==> src/rtl/irq_event_source.sv <==
// Interrupt requester for the LEGv8 core: timer/trigger events are queued in a
// saturating counter and presented one at a time over a four-phase ExtIRQ/ExtIAck handshake.
module irq_event_source #(
    parameter int PERIOD = 100,
    parameter int PEND_W = 3,
    parameter int CNT_W  = 16
) (
    input  logic              CLOCK_50,
    input  logic              reset,
    input  logic              timer_en,
    input  logic              trigger,
    input  logic              ExtIAck,
    output logic              ExtIRQ,
    output logic [PEND_W-1:0] pending,
    output logic [CNT_W-1:0]  serviced,
    output logic              overrun,
    output logic              busy
);
    localparam int TW = $clog2(PERIOD);
    localparam logic [TW-1:0]     TMAX = TW'(PERIOD - 1);
    localparam logic [PEND_W+1:0] PMAX = {2'b00, {PEND_W{1'b1}}};

    typedef enum logic [1:0] {
        IDLE  = 2'd0,
        REQ   = 2'd1,
        ACKED = 2'd2
    } state_t;

    state_t              state_q, state_d;
    logic [TW-1:0]       count_q, count_d;
    logic                trig_q;
    logic [PEND_W-1:0]   pending_q, pending_d;
    logic [CNT_W-1:0]    serviced_q, serviced_d;
    logic                overrun_q, overrun_d;
    logic                irq_q;
    logic                busy_q;
    logic                tick_s;
    logic                edge_s;
    logic                dec_s;
    logic [PEND_W+1:0]   sum_s;

    // Handshake sequencing; only an ack seen in REQ consumes a pending event
    always_comb begin
        state_d = state_q;
        dec_s   = 1'b0;
        case (state_q)
            IDLE: begin
                if (pending_q != {PEND_W{1'b0}}) state_d = REQ;
                else                             state_d = IDLE;
            end
            REQ: begin
                if (ExtIAck) begin
                    state_d = ACKED;
                    dec_s   = 1'b1;
                end else begin
                    state_d = REQ;
                end
            end
            ACKED: begin
                if (!ExtIAck) state_d = IDLE;
                else          state_d = ACKED;
            end
            default: state_d = IDLE;
        endcase
    end

    // Timer, edge detection and saturating event accounting
    always_comb begin
        count_d = count_q;
        if (timer_en) begin
            if (count_q == TMAX) count_d = {TW{1'b0}};
            else                 count_d = count_q + TW'(1);
        end else begin
            count_d = count_q;
        end
        tick_s = timer_en && (count_q == TMAX);
        edge_s = trigger && !trig_q;
        // pending is nonzero whenever dec_s fires, so this cannot underflow
        sum_s  = {2'b00, pending_q} + (PEND_W+2)'(tick_s) + (PEND_W+2)'(edge_s)
               - (PEND_W+2)'(dec_s);
        if (sum_s > PMAX) begin
            pending_d = PMAX[PEND_W-1:0];
            overrun_d = 1'b1;
        end else begin
            pending_d = sum_s[PEND_W-1:0];
            overrun_d = overrun_q;
        end
        if (dec_s) serviced_d = serviced_q + CNT_W'(1);
        else       serviced_d = serviced_q;
    end

    // State and counter registers; ExtIRQ/busy are registered decodes of the next state
    always_ff @(posedge CLOCK_50 or posedge reset) begin
        if (reset) begin
            state_q    <= IDLE;
            count_q    <= {TW{1'b0}};
            trig_q     <= 1'b0;
            pending_q  <= {PEND_W{1'b0}};
            serviced_q <= {CNT_W{1'b0}};
            overrun_q  <= 1'b0;
            irq_q      <= 1'b0;
            busy_q     <= 1'b0;
        end else begin
            state_q    <= state_d;
            count_q    <= count_d;
            trig_q     <= trigger;
            pending_q  <= pending_d;
            serviced_q <= serviced_d;
            overrun_q  <= overrun_d;
            irq_q      <= (state_d == REQ);
            busy_q     <= (state_d != IDLE);
        end
    end

    assign ExtIRQ   = irq_q;
    assign pending  = pending_q;
    assign serviced = serviced_q;
    assign overrun  = overrun_q;
    assign busy     = busy_q;

endmodule

==> config.mk <==
export PLATFORM = asap7
export DESIGN_NAME = irq_event_source
export DESIGN_NICKNAME = d
export VERILOG_FILES = /design/src/rtl/irq_event_source.sv
export SDC_FILE = /design/constraint.sdc
export NUM_CORES = 1
export LEC_CHECK = 0
export BUFFER_PORTS_ARGS = -buffer_cell BUFx2_ASAP7_75t_R
export CAP_MARGIN = 30
export CORE_MARGIN = 1
export CORE_UTILIZATION = 35
export CORNER = WC
export CTS_CLUSTER_DIAMETER = 25
export CTS_CLUSTER_SIZE = 40
export DETAILED_ROUTE_END_ITERATION = 10
export PLACE_DENSITY_LB_ADDON = 0.12
export SETUP_SLACK_MARGIN = 30.0
export SLEW_MARGIN = 15
export SYNTH_ARGS = -nofsm -noshare
export SYNTH_HDL_FRONTEND = slang
export SYNTH_SLANG_ARGS = --single-unit
==> constraint.sdc <==
# times in ps, capacitances in fF
create_clock -name CLOCK_50 -period 545 [get_ports CLOCK_50]
set_clock_uncertainty 5 [all_clocks]
set_input_delay 54.5 -clock CLOCK_50 [delete_from_list [all_inputs] [get_ports CLOCK_50]]
set_output_delay 54.5 -clock CLOCK_50 [all_outputs]
set_load 2 [all_outputs]
# Yosys cells after proc, flatten, opt, wreduce, memory -nomap -nowiden
# Cells that the tools add are included.
[word_totals] reg_bits=32 in_bits=5 wordCells=32
[op_classes] n_addsub=5 n_eq_ne=4 magnitude_cmp=1 n_mux=8 n_reduce_logical=6
[op_table] operator="16-bit by 1-bit adder with 16-bit output, second input constant" n=1
[op_table] operator="7-bit by 1-bit adder with 7-bit output, second input constant" n=1
[op_table] operator="7-bit == test, second input constant" n=1
[op_table] operator="7-bit 2-to-1 mux" n=1
[op_table] operator="2-bit case mux with 3 select lines" n=1
[op_table] operator="4-bit by 1-bit adder with 5-bit output" n=1
[op_table] operator="5-bit by 3-bit greater-than comparator with 1-bit output, second input constant" n=1
[op_table] operator="5-bit by 1-bit subtractor with 5-bit output" n=1
[op_table] operator="3-bit by 1-bit adder with 4-bit output" n=1
[op_table] operator="2-bit by 1-bit == test with 1-bit output, second input constant" n=2
[op_table] operator="2-bit 2-to-1 mux" n=2
[op_table] operator="1-bit 2-to-1 mux" n=3
[op_table] operator="3-bit 2-to-1 mux" n=1
[op_table] operator="3-bit nonzero test" n=1
[op_table] operator="2-bit == test, second input constant" n=1
[op_table] operator="1-bit logical AND" n=2
[op_table] operator="2-bit zero test" n=1
[op_table] operator="2-bit nonzero test" n=1
[op_table] operator="1-bit zero test" n=1

# Logic depth before layout (Yosys ltp)
# Gate-level depths: netlist (run 1).
[depth] depth_word=7 ltp_mapped=10 mapped_depth_nobuf=9

# Least setup slack after synthesis (run 1)
# OpenSTA, ideal clock, no wires.
[synth_timing] kind="register -> register" start="reg state_q[0]" end="reg pending_q[2], in the netlist pending[2]" n_path_buf=0 setup_slack_ps=-35.4 path_stages_with_launch=10 arrival_time_ps=540.4 required_ps=505.0 path_cell_list="DFFASRHQNx1 > INVx1 > AND3x1 > OAI21x1 > NAND2x1 > FAx1 > FAx1 > XNOR2x2 > XNOR2x2 > AO211x2"
[synth_between] elab_chain_cells=5
[synth_rtl] item="from (decl)" line="29" text="state_t state_q, state_d;"
[synth_rtl] item="from (signal assigned)" line="104" text="state_q <= state_d;"
[synth_rtl] item="2-bit by 1-bit == test with 1-bit output (*)" line="46" text="case (state_q)"
[synth_rtl] item="1-bit 2-to-1 mux (*)" line="46"
[synth_rtl] item="5-bit by 1-bit subtractor with 5-bit output (*)" line="80" text="- (PEND_W+2)'(dec_s);"
[synth_rtl] item="5-bit by 3-bit greater-than comparator with 1-bit output" line="81" text="if (sum_s > PMAX) begin"
[synth_rtl] item="3-bit 2-to-1 mux (*)" line="81"
[synth_rtl] item="named net pending_d[2]" line="32" text="logic [PEND_W-1:0] pending_q, pending_d;"
[synth_rtl] item="to (signal assigned)" line="98" text="pending_q <= {PEND_W{1'b0}};"
[synth_rtl] item="to (signal assigned)" line="107" text="pending_q <= pending_d;"
[synth_rtl] item="to (decl)" line="32"
# The timed path passes the listed nets; every way through them passes the cells marked *.
# A chain may end at the register's enable or synchronous reset.

# Worst setup path in the final report (run 1)
[layout_timing] start="reg count_q[4]" end="reg pending_q[2], in the netlist pending[2]"
[layout_between] elab_chain_cells=7
[layout_rtl] item="from (decl)" line="30" text="logic [TW-1:0] count_q, count_d;"
[layout_rtl] item="from (signal assigned)" line="96" text="count_q <= {TW{1'b0}};"
[layout_rtl] item="from (signal assigned)" line="105" text="count_q <= count_d;"
[layout_rtl] item="7-bit == test (*)" line="76" text="tick_s = timer_en && (count_q == TMAX);"
[layout_rtl] item="1-bit logical AND (*)" line="76"
[layout_rtl] item="3-bit by 1-bit adder with 4-bit output (*)" line="79" text="sum_s = {2'b00, pending_q} + (PEND_W+2)'(tick_s) + (PEND_W+2)'(edge_s)"
[layout_rtl] item="4-bit by 1-bit adder with 5-bit output (*)" line="79"
[layout_rtl] item="5-bit by 1-bit subtractor with 5-bit output (*)" line="80"
[layout_rtl] item="5-bit by 3-bit greater-than comparator with 1-bit output" line="81"
[layout_rtl] item="3-bit 2-to-1 mux (*)" line="81"
[layout_rtl] item="named net pending_d[2]" line="32"
# Marked as above.

==> flow_summary.ini, run 1 <==
[drt]
wl_m2_um = 142
drc = 0
wl_um = 390
post_drt_wl_per_cell_um = 1.36
ant_nets = 0
route.m3.wl_um = 207
vias = 1535
drtIter0Drc = 24
dr.pass1.iters = 2
wl_m4_um = 25
routed_via_density = 5.35

[pwr]
power_density_mw_per_mm2 = 8510
p_total_mw = 0.256
p_leak_nw = 249
max-vdd-ir-drop_uv = 1350

[yosys]
ys_types = 27
synth_xor_xnor_area_share_pct = 11.8
yosysTopAreaCellShare_pct = 49.8
synthesis.instances = 153
yosys.area_share.simple_pct = 17.8
ys_warn_count = 1
yosys.area.top_type = DFFASRHQNx1
synth-main-ff-cell = DFFASRHQNx1
synth-adder-area-share_pct = 1.73
postSynth.asyncResetShare_pct = 100
synth_comb_area_leader = simple AND/OR/NAND/NOR gates
ys_top_cells_by_area = DFFASRHQNx1 (50%), XNOR2x2 (8.2%), INVx1 (6.5%), AO211x2 (4.0%), OR3x1 (3.7%)
syn_area_per_cell_um2 = 0.154
synth_compound_area_share_pct = 10.9
synth_seq_cells = 31
synth.most_common_cell = INVx1
synthTopCellsByCount = INVx1 (35), DFFASRHQNx1 (31), XNOR2x2 (12), OR3x1 (10), AND2x2 (7)
yosysSeqAreaShare_pct = 49.8
netlist_area_um2 = 23.6

[clocking]
cts_max_level = 2
clock_latency_ps = 74
cts-root-buf = BUFx2
numCtsBuffers = 5
cts.path.max_buffers = 2
cts_sinks = 31
clkTransAtPathRegs_ps = 44
cts_tree = built

[critical_path]
crit_type = reg2reg
crit_chain = NAND2x1 > OR4x1 > OR3x1 > NAND2x1 > FAx1 > FAx1 > XNOR2x2 > XNOR2x2 > AO211x2
max_stage_delay_ps = 97
endpoint = pending[2]
r2r_slack_ps = 15
rr_startpoint = count_q[4]
cp-end-kind = flop
critPathMaxFanout = 4
cp.required_ps = 587
rr_endpoint = pending[2]
rr_worst_depth = 9
crit_slowest_cell = DFFASRHQNx1
crit_start = count_q[4]
start_kind = flop
cp.arrival_ps = 572

[final_layout]
layout-drive-gt1-share_pct = 39.2
final.fill_count = 357
fin_cells = 287
nNetsFinal = 233
stdcell_area_um2 = 30.1
antenna_cells = 0
syn2layout_area_growth_pct = 27.8

[die]
die_h_um = 10.2
die_area_um2 = 104
core_region_area_um2 = 66.0
initial_core_util_pct = 35.7
io_pins = 27
rows = 30
die_w_um = 10.2

[timing]
slew_viol_final = 0
tightest_slew_ps = 207
period_minus_slack_ps = 530
fmax_mhz = 1890
hold_viol = 0
finalWorstSetupSlack_ps = 15.0
relSlewSlack_pct = 35.4
fin_crit_sh_pct = 97.2
rsz0062_at_grt = yes
final.setup.tns_ps = 0
finalSetupViolations = 0

[placement]
place_ws_ps = 15.6
dp_cells = 275
io_buffers = 26
dp_hpwl_um = 299
place_area_um2 = 29.0
place_congestion = 0.517

[grt]
grtUsageTotal_pct = 5.03
grt_pass1_wl_um = 654
grt_overflow = 0
first_global_vias = 1478
grt_max_degree = 32

[worst_hold_path]
min_from = timer_en
worstHoldPathType = in2reg

[status]
status = complete, no violations

[job]
maxCapViolCount = 0
## registers in the layout (all words and copies together), names as in the netlist
| name | count |
|---|---|
| trig_q | 1 |
| count_q | 7 |
| state_q | 2 |
| busy | 1 |
| serviced | 16 |
| overrun | 1 |
| pending | 3 |
## area by class of cell
type,count,area [um2],area share (%)
Sequential cell,31,11.8,39.0
Multi-Input combinational cell,82,9.97,33.1
Tap cell,60,1.75,5.81
Clock buffer,8,0.787,2.61
Timing Repair Buffer,40,2.93,9.73
Inverter,35,1.57,5.23
Tie cell,31,1.36,4.50
## power breakdown
part / leakage, nW / total, mW / switching [mW] / internal (mW)
Combinational: 159 / 0.125 / 0.0571 / 0.0673
Clock: 12.3 / 0.0353 / 0.0170 / 0.0183
Sequential: 77.6 / 0.0966 / 0.0172 / 0.0793
## layout by cell type (no fill, tap or decap), types with 2 or more instances in the layout
cell         netlist  layout
AND2x2             7       7
AND3x1             4       2
AND3x2             0       2
AO211x2            4       4
AO21x1             5       5
BUFx2              3      45
BUFx8              0       2
DFFASRHQNx1       31      31
FAx1               2       2
INVx1             35      32
INVx2              0       3
NAND2x1            2       2
NOR2x1             3       3
OA211x2            3       3
OAI21x1            5       5
OR2x2              4       4
OR3x1             10      10
OR4x1              4       4
OR4x2              3       3
OR5x1              4       4
TIEHIx1            1      31
XNOR2x1            3       3
XNOR2x2           12      12
XOR2x2             2       2
## worst min-delay path by stage
stage	endpoint	cells after the start	slack, ps
floorplan	trig_q	0	31
global placement	trig_q	1	58
detailed placement	trig_q	1	58
CTS	state_q[1]	2	3
global route	count_q[0]	2	9
finish	count_q[0]	2	16
## worst max-delay path: cells and delay by family, from the launching register on
| kind | cells | cell delay [ps] |
|---|---|---|
| and+or+nand+nor | 4 | 173 |
| xor gates and xnor gates | 2 | 109 |
| DFF | 1 | 97 |
| AOI/OAI and AO/OA | 1 | 32 |
| adders and majority gates | 2 | 89 |
## metal layers
layer | vias up | track usage, % | part of all wire (%)
M1 | 601 | - | -
M2 | 845 | 9.88 | 36
M3 | 66 | 10.9 | 53
M4 | 23 | 2.08 | 6.4
M5 | 0 | 1.63 | 3.6
M6 | 0 | 0 | 0
M7 | - | 0 | 0
## logic make-up (layout without fill, tap and decap cells)
family / after synthesis / after routing
simple gates: 44 / 44
flops: 31 / 31
xor+xnor: 17 / 17
compound gates: 19 / 19
other cells: 1 / 31
buf+inv: 39 / 83
fa+ha+maj: 2 / 2
## timing repair
item                                    in CTS  in global routing
pin swaps                                    0                  4
endpoints found under the setup margin       1                  4
endpoints found under the hold margin        1                  1
gates resized for setup                      0                  2
setup buffers                                0                  1
hold buffers                                 2                  1
## per-stage QoR
step / utilization (%) / hold WS (ps)
floorplan: - / 30.6
global placement: 43.9 / 58.0
detailed placement: 43.9 / 58.3
CTS: 45.3 / 2.74
global route: 45.6 / 8.87
finish: 45.6 / 16.1
No activity file was read; power rests on OpenSTA's default activity.
==> run 2, diff against run 1 <==
--- a/config.mk
+++ b/config.mk
@@ -7,7 +7,7 @@
 export LEC_CHECK = 0
 export BUFFER_PORTS_ARGS = -buffer_cell BUFx2_ASAP7_75t_R
 export CAP_MARGIN = 30
-export CORE_MARGIN = 1
+export CORE_MARGIN = 2
 export CORE_UTILIZATION = 35
 export CORNER = WC
 export CTS_CLUSTER_DIAMETER = 25
==> constraint.sdc (replaced) <==
# times in ps, capacitances in fF
create_clock -name CLOCK_50 -period 448 [get_ports CLOCK_50]
set_clock_uncertainty 5 [all_clocks]
set_input_delay 44.8 -clock CLOCK_50 [delete_from_list [all_inputs] [get_ports CLOCK_50]]
set_output_delay 44.8 -clock CLOCK_50 [all_outputs]
set_load 2 [all_outputs]
==> flow_summary.ini, run 2 (synthesized netlist as in run 1, its figures left out) <==
[die]
initial_core_util_pct = 36.9
die_area_um2 = 149
rows = 29
io_pins = 27
core_region_area_um2 = 63.8
die_h_um = 12.2
die_w_um = 12.2

[pwr]
max-vdd-ir-drop_uv = 1820
p_total_mw = 0.320
p_leak_nw = 263
power_density_mw_per_mm2 = 10300

[worst_hold_path]
worstHoldPathType = in2async

[critical_path]
crit_chain = NAND2x1 > OR4x1 > OR3x1 > NAND2x1 > FAx1 > FAx1 > XNOR2x2 > XNOR2x2 > AO211x2
critPathMaxFanout = 4
start_kind = flop
cp.required_ps = 490
cp.arrival_ps = 577
crit_type = reg2reg
crit_slowest_cell = DFFASRHQNx1
cp-end-kind = flop
max_stage_delay_ps = 97

[drt]
drc = 0
vias = 1584
post_drt_wl_per_cell_um = 1.41
routed_via_density = 5.33
ant_nets = 0
wl_um = 418
drtIter0Drc = 48
dr.pass1.iters = 2

[clocking]
postCtsResizedCells = 0
clkTransAtPathRegs_ps = 45
cts_max_level = 2
cts-root-buf = BUFx2
clock_latency_ps = 74
cts_tree = built
cts_sinks = 31
cts.path.max_buffers = 2
numCtsBuffers = 5

[timing]
rsz0062_at_grt = yes
relSlewSlack_pct = 36.2
tightest_slew_ps = 204
finalSetupViolations = 4
period_minus_slack_ps = 534
finalWorstSetupSlack_ps = -86.1
hold_viol = 0
fin_crit_sh_pct = 119
slew_viol_final = 0
hold_ws_ps = 9.83
fmax_mhz = 1870
final.setup.tns_ps = -281

[placement]
place_ws_ps = -82.4
dp_cells = 285
place_congestion = 0.530
io_buffers = 26
place_area_um2 = 29.9
dp_hpwl_um = 337

[grt]
grt_overflow = 0
grtUsageTotal_pct = 3.60
grt_max_degree = 32
first_global_vias = 1499
grt_pass1_wl_um = 695

[final_layout]
fin_cells = 297
nNetsFinal = 245
mostFrequentLayoutCell = BUFx2
final_cell_mix = BUFx2 (57), INVx1 (32), DFFASRHQNx1 (31), TIEHIx1 (31), XNOR2x2 (12)
stdcell_area_um2 = 31.0
antenna_cells = 0
fin_util_pct = 48.5
layout-drive-gt1-share_pct = 41.8
largest_reg_flops = 16
final.fill_count = 351
syn2layout_area_growth_pct = 31.4

[status]
status = finished, violations left
violations = negative setup slack

[job]
maxCapViolCount = 0
[run 2: final timing paths]
| path | slack, ps | cells after the start | to | startpoint |
|---|---|---|---|---|
| hold / removal | 10 | 2 | serviced[14] | reset |
| max in group asynchronous | 377 | 2 | count_q[4] | reset |
| hold reg to reg | 90 | 1 | serviced[7] | serviced[7] |
| setup reg to reg | -86 | 9 | pending[2] | count_q[4] |
| setup / recovery | -86 | 9 | pending[2] | count_q[4] |
| min in group CLOCK_50 | 13 | 3 | trig_q | trigger |
[run 2: timing repair]
item	4_1_cts	5_1_grt
hold buffers	2	0
setup buffers	1	1
hold endpoints to repair	1	0
endpoints found under the setup margin	5	5
pin swaps	0	2
[run 2: layout make-up]
cell class / instances / area (um2) / share of cell area, %
tie cells: 31 / 1.36 / 4.38
repair buffers: 52 / 3.86 / 12.5
flip-flops and latches: 31 / 11.8 / 37.9
clock buffers: 8 / 0.787 / 2.54
well taps: 58 / 1.69 / 5.46
inverters: 35 / 1.57 / 5.08
multi-input cells: 82 / 9.96 / 32.1
[run 2: worst max-delay path: cells and delay by family (launching register included)]
kind                     cells  cell delay (ps)
adder cells (fa/ha/maj)      2               88
XOR/XNOR                     2              109
flip-flops                   1               97
AND/OR/NAND/NOR              4              178
AO/OA/AOI/OAI                1               31
[run 2: metal layers]
layer  vias up  track usage, %  wire, um
M1         625               -         -
M2         882            7.05       155
M3          56            7.77       227
M4          21            1.51        23
M5           0            1.06        12
M6           0               0         0
M7           -               0         0
[run 2: power breakdown]
part / total, mW / internal, mW / switching, mW
Combinational: 0.164 / 0.0878 / 0.0760
Sequential: 0.113 / 0.0965 / 0.0168
Clock: 0.0430 / 0.0222 / 0.0207
Total: 0.320 / 0.207 / 0.114
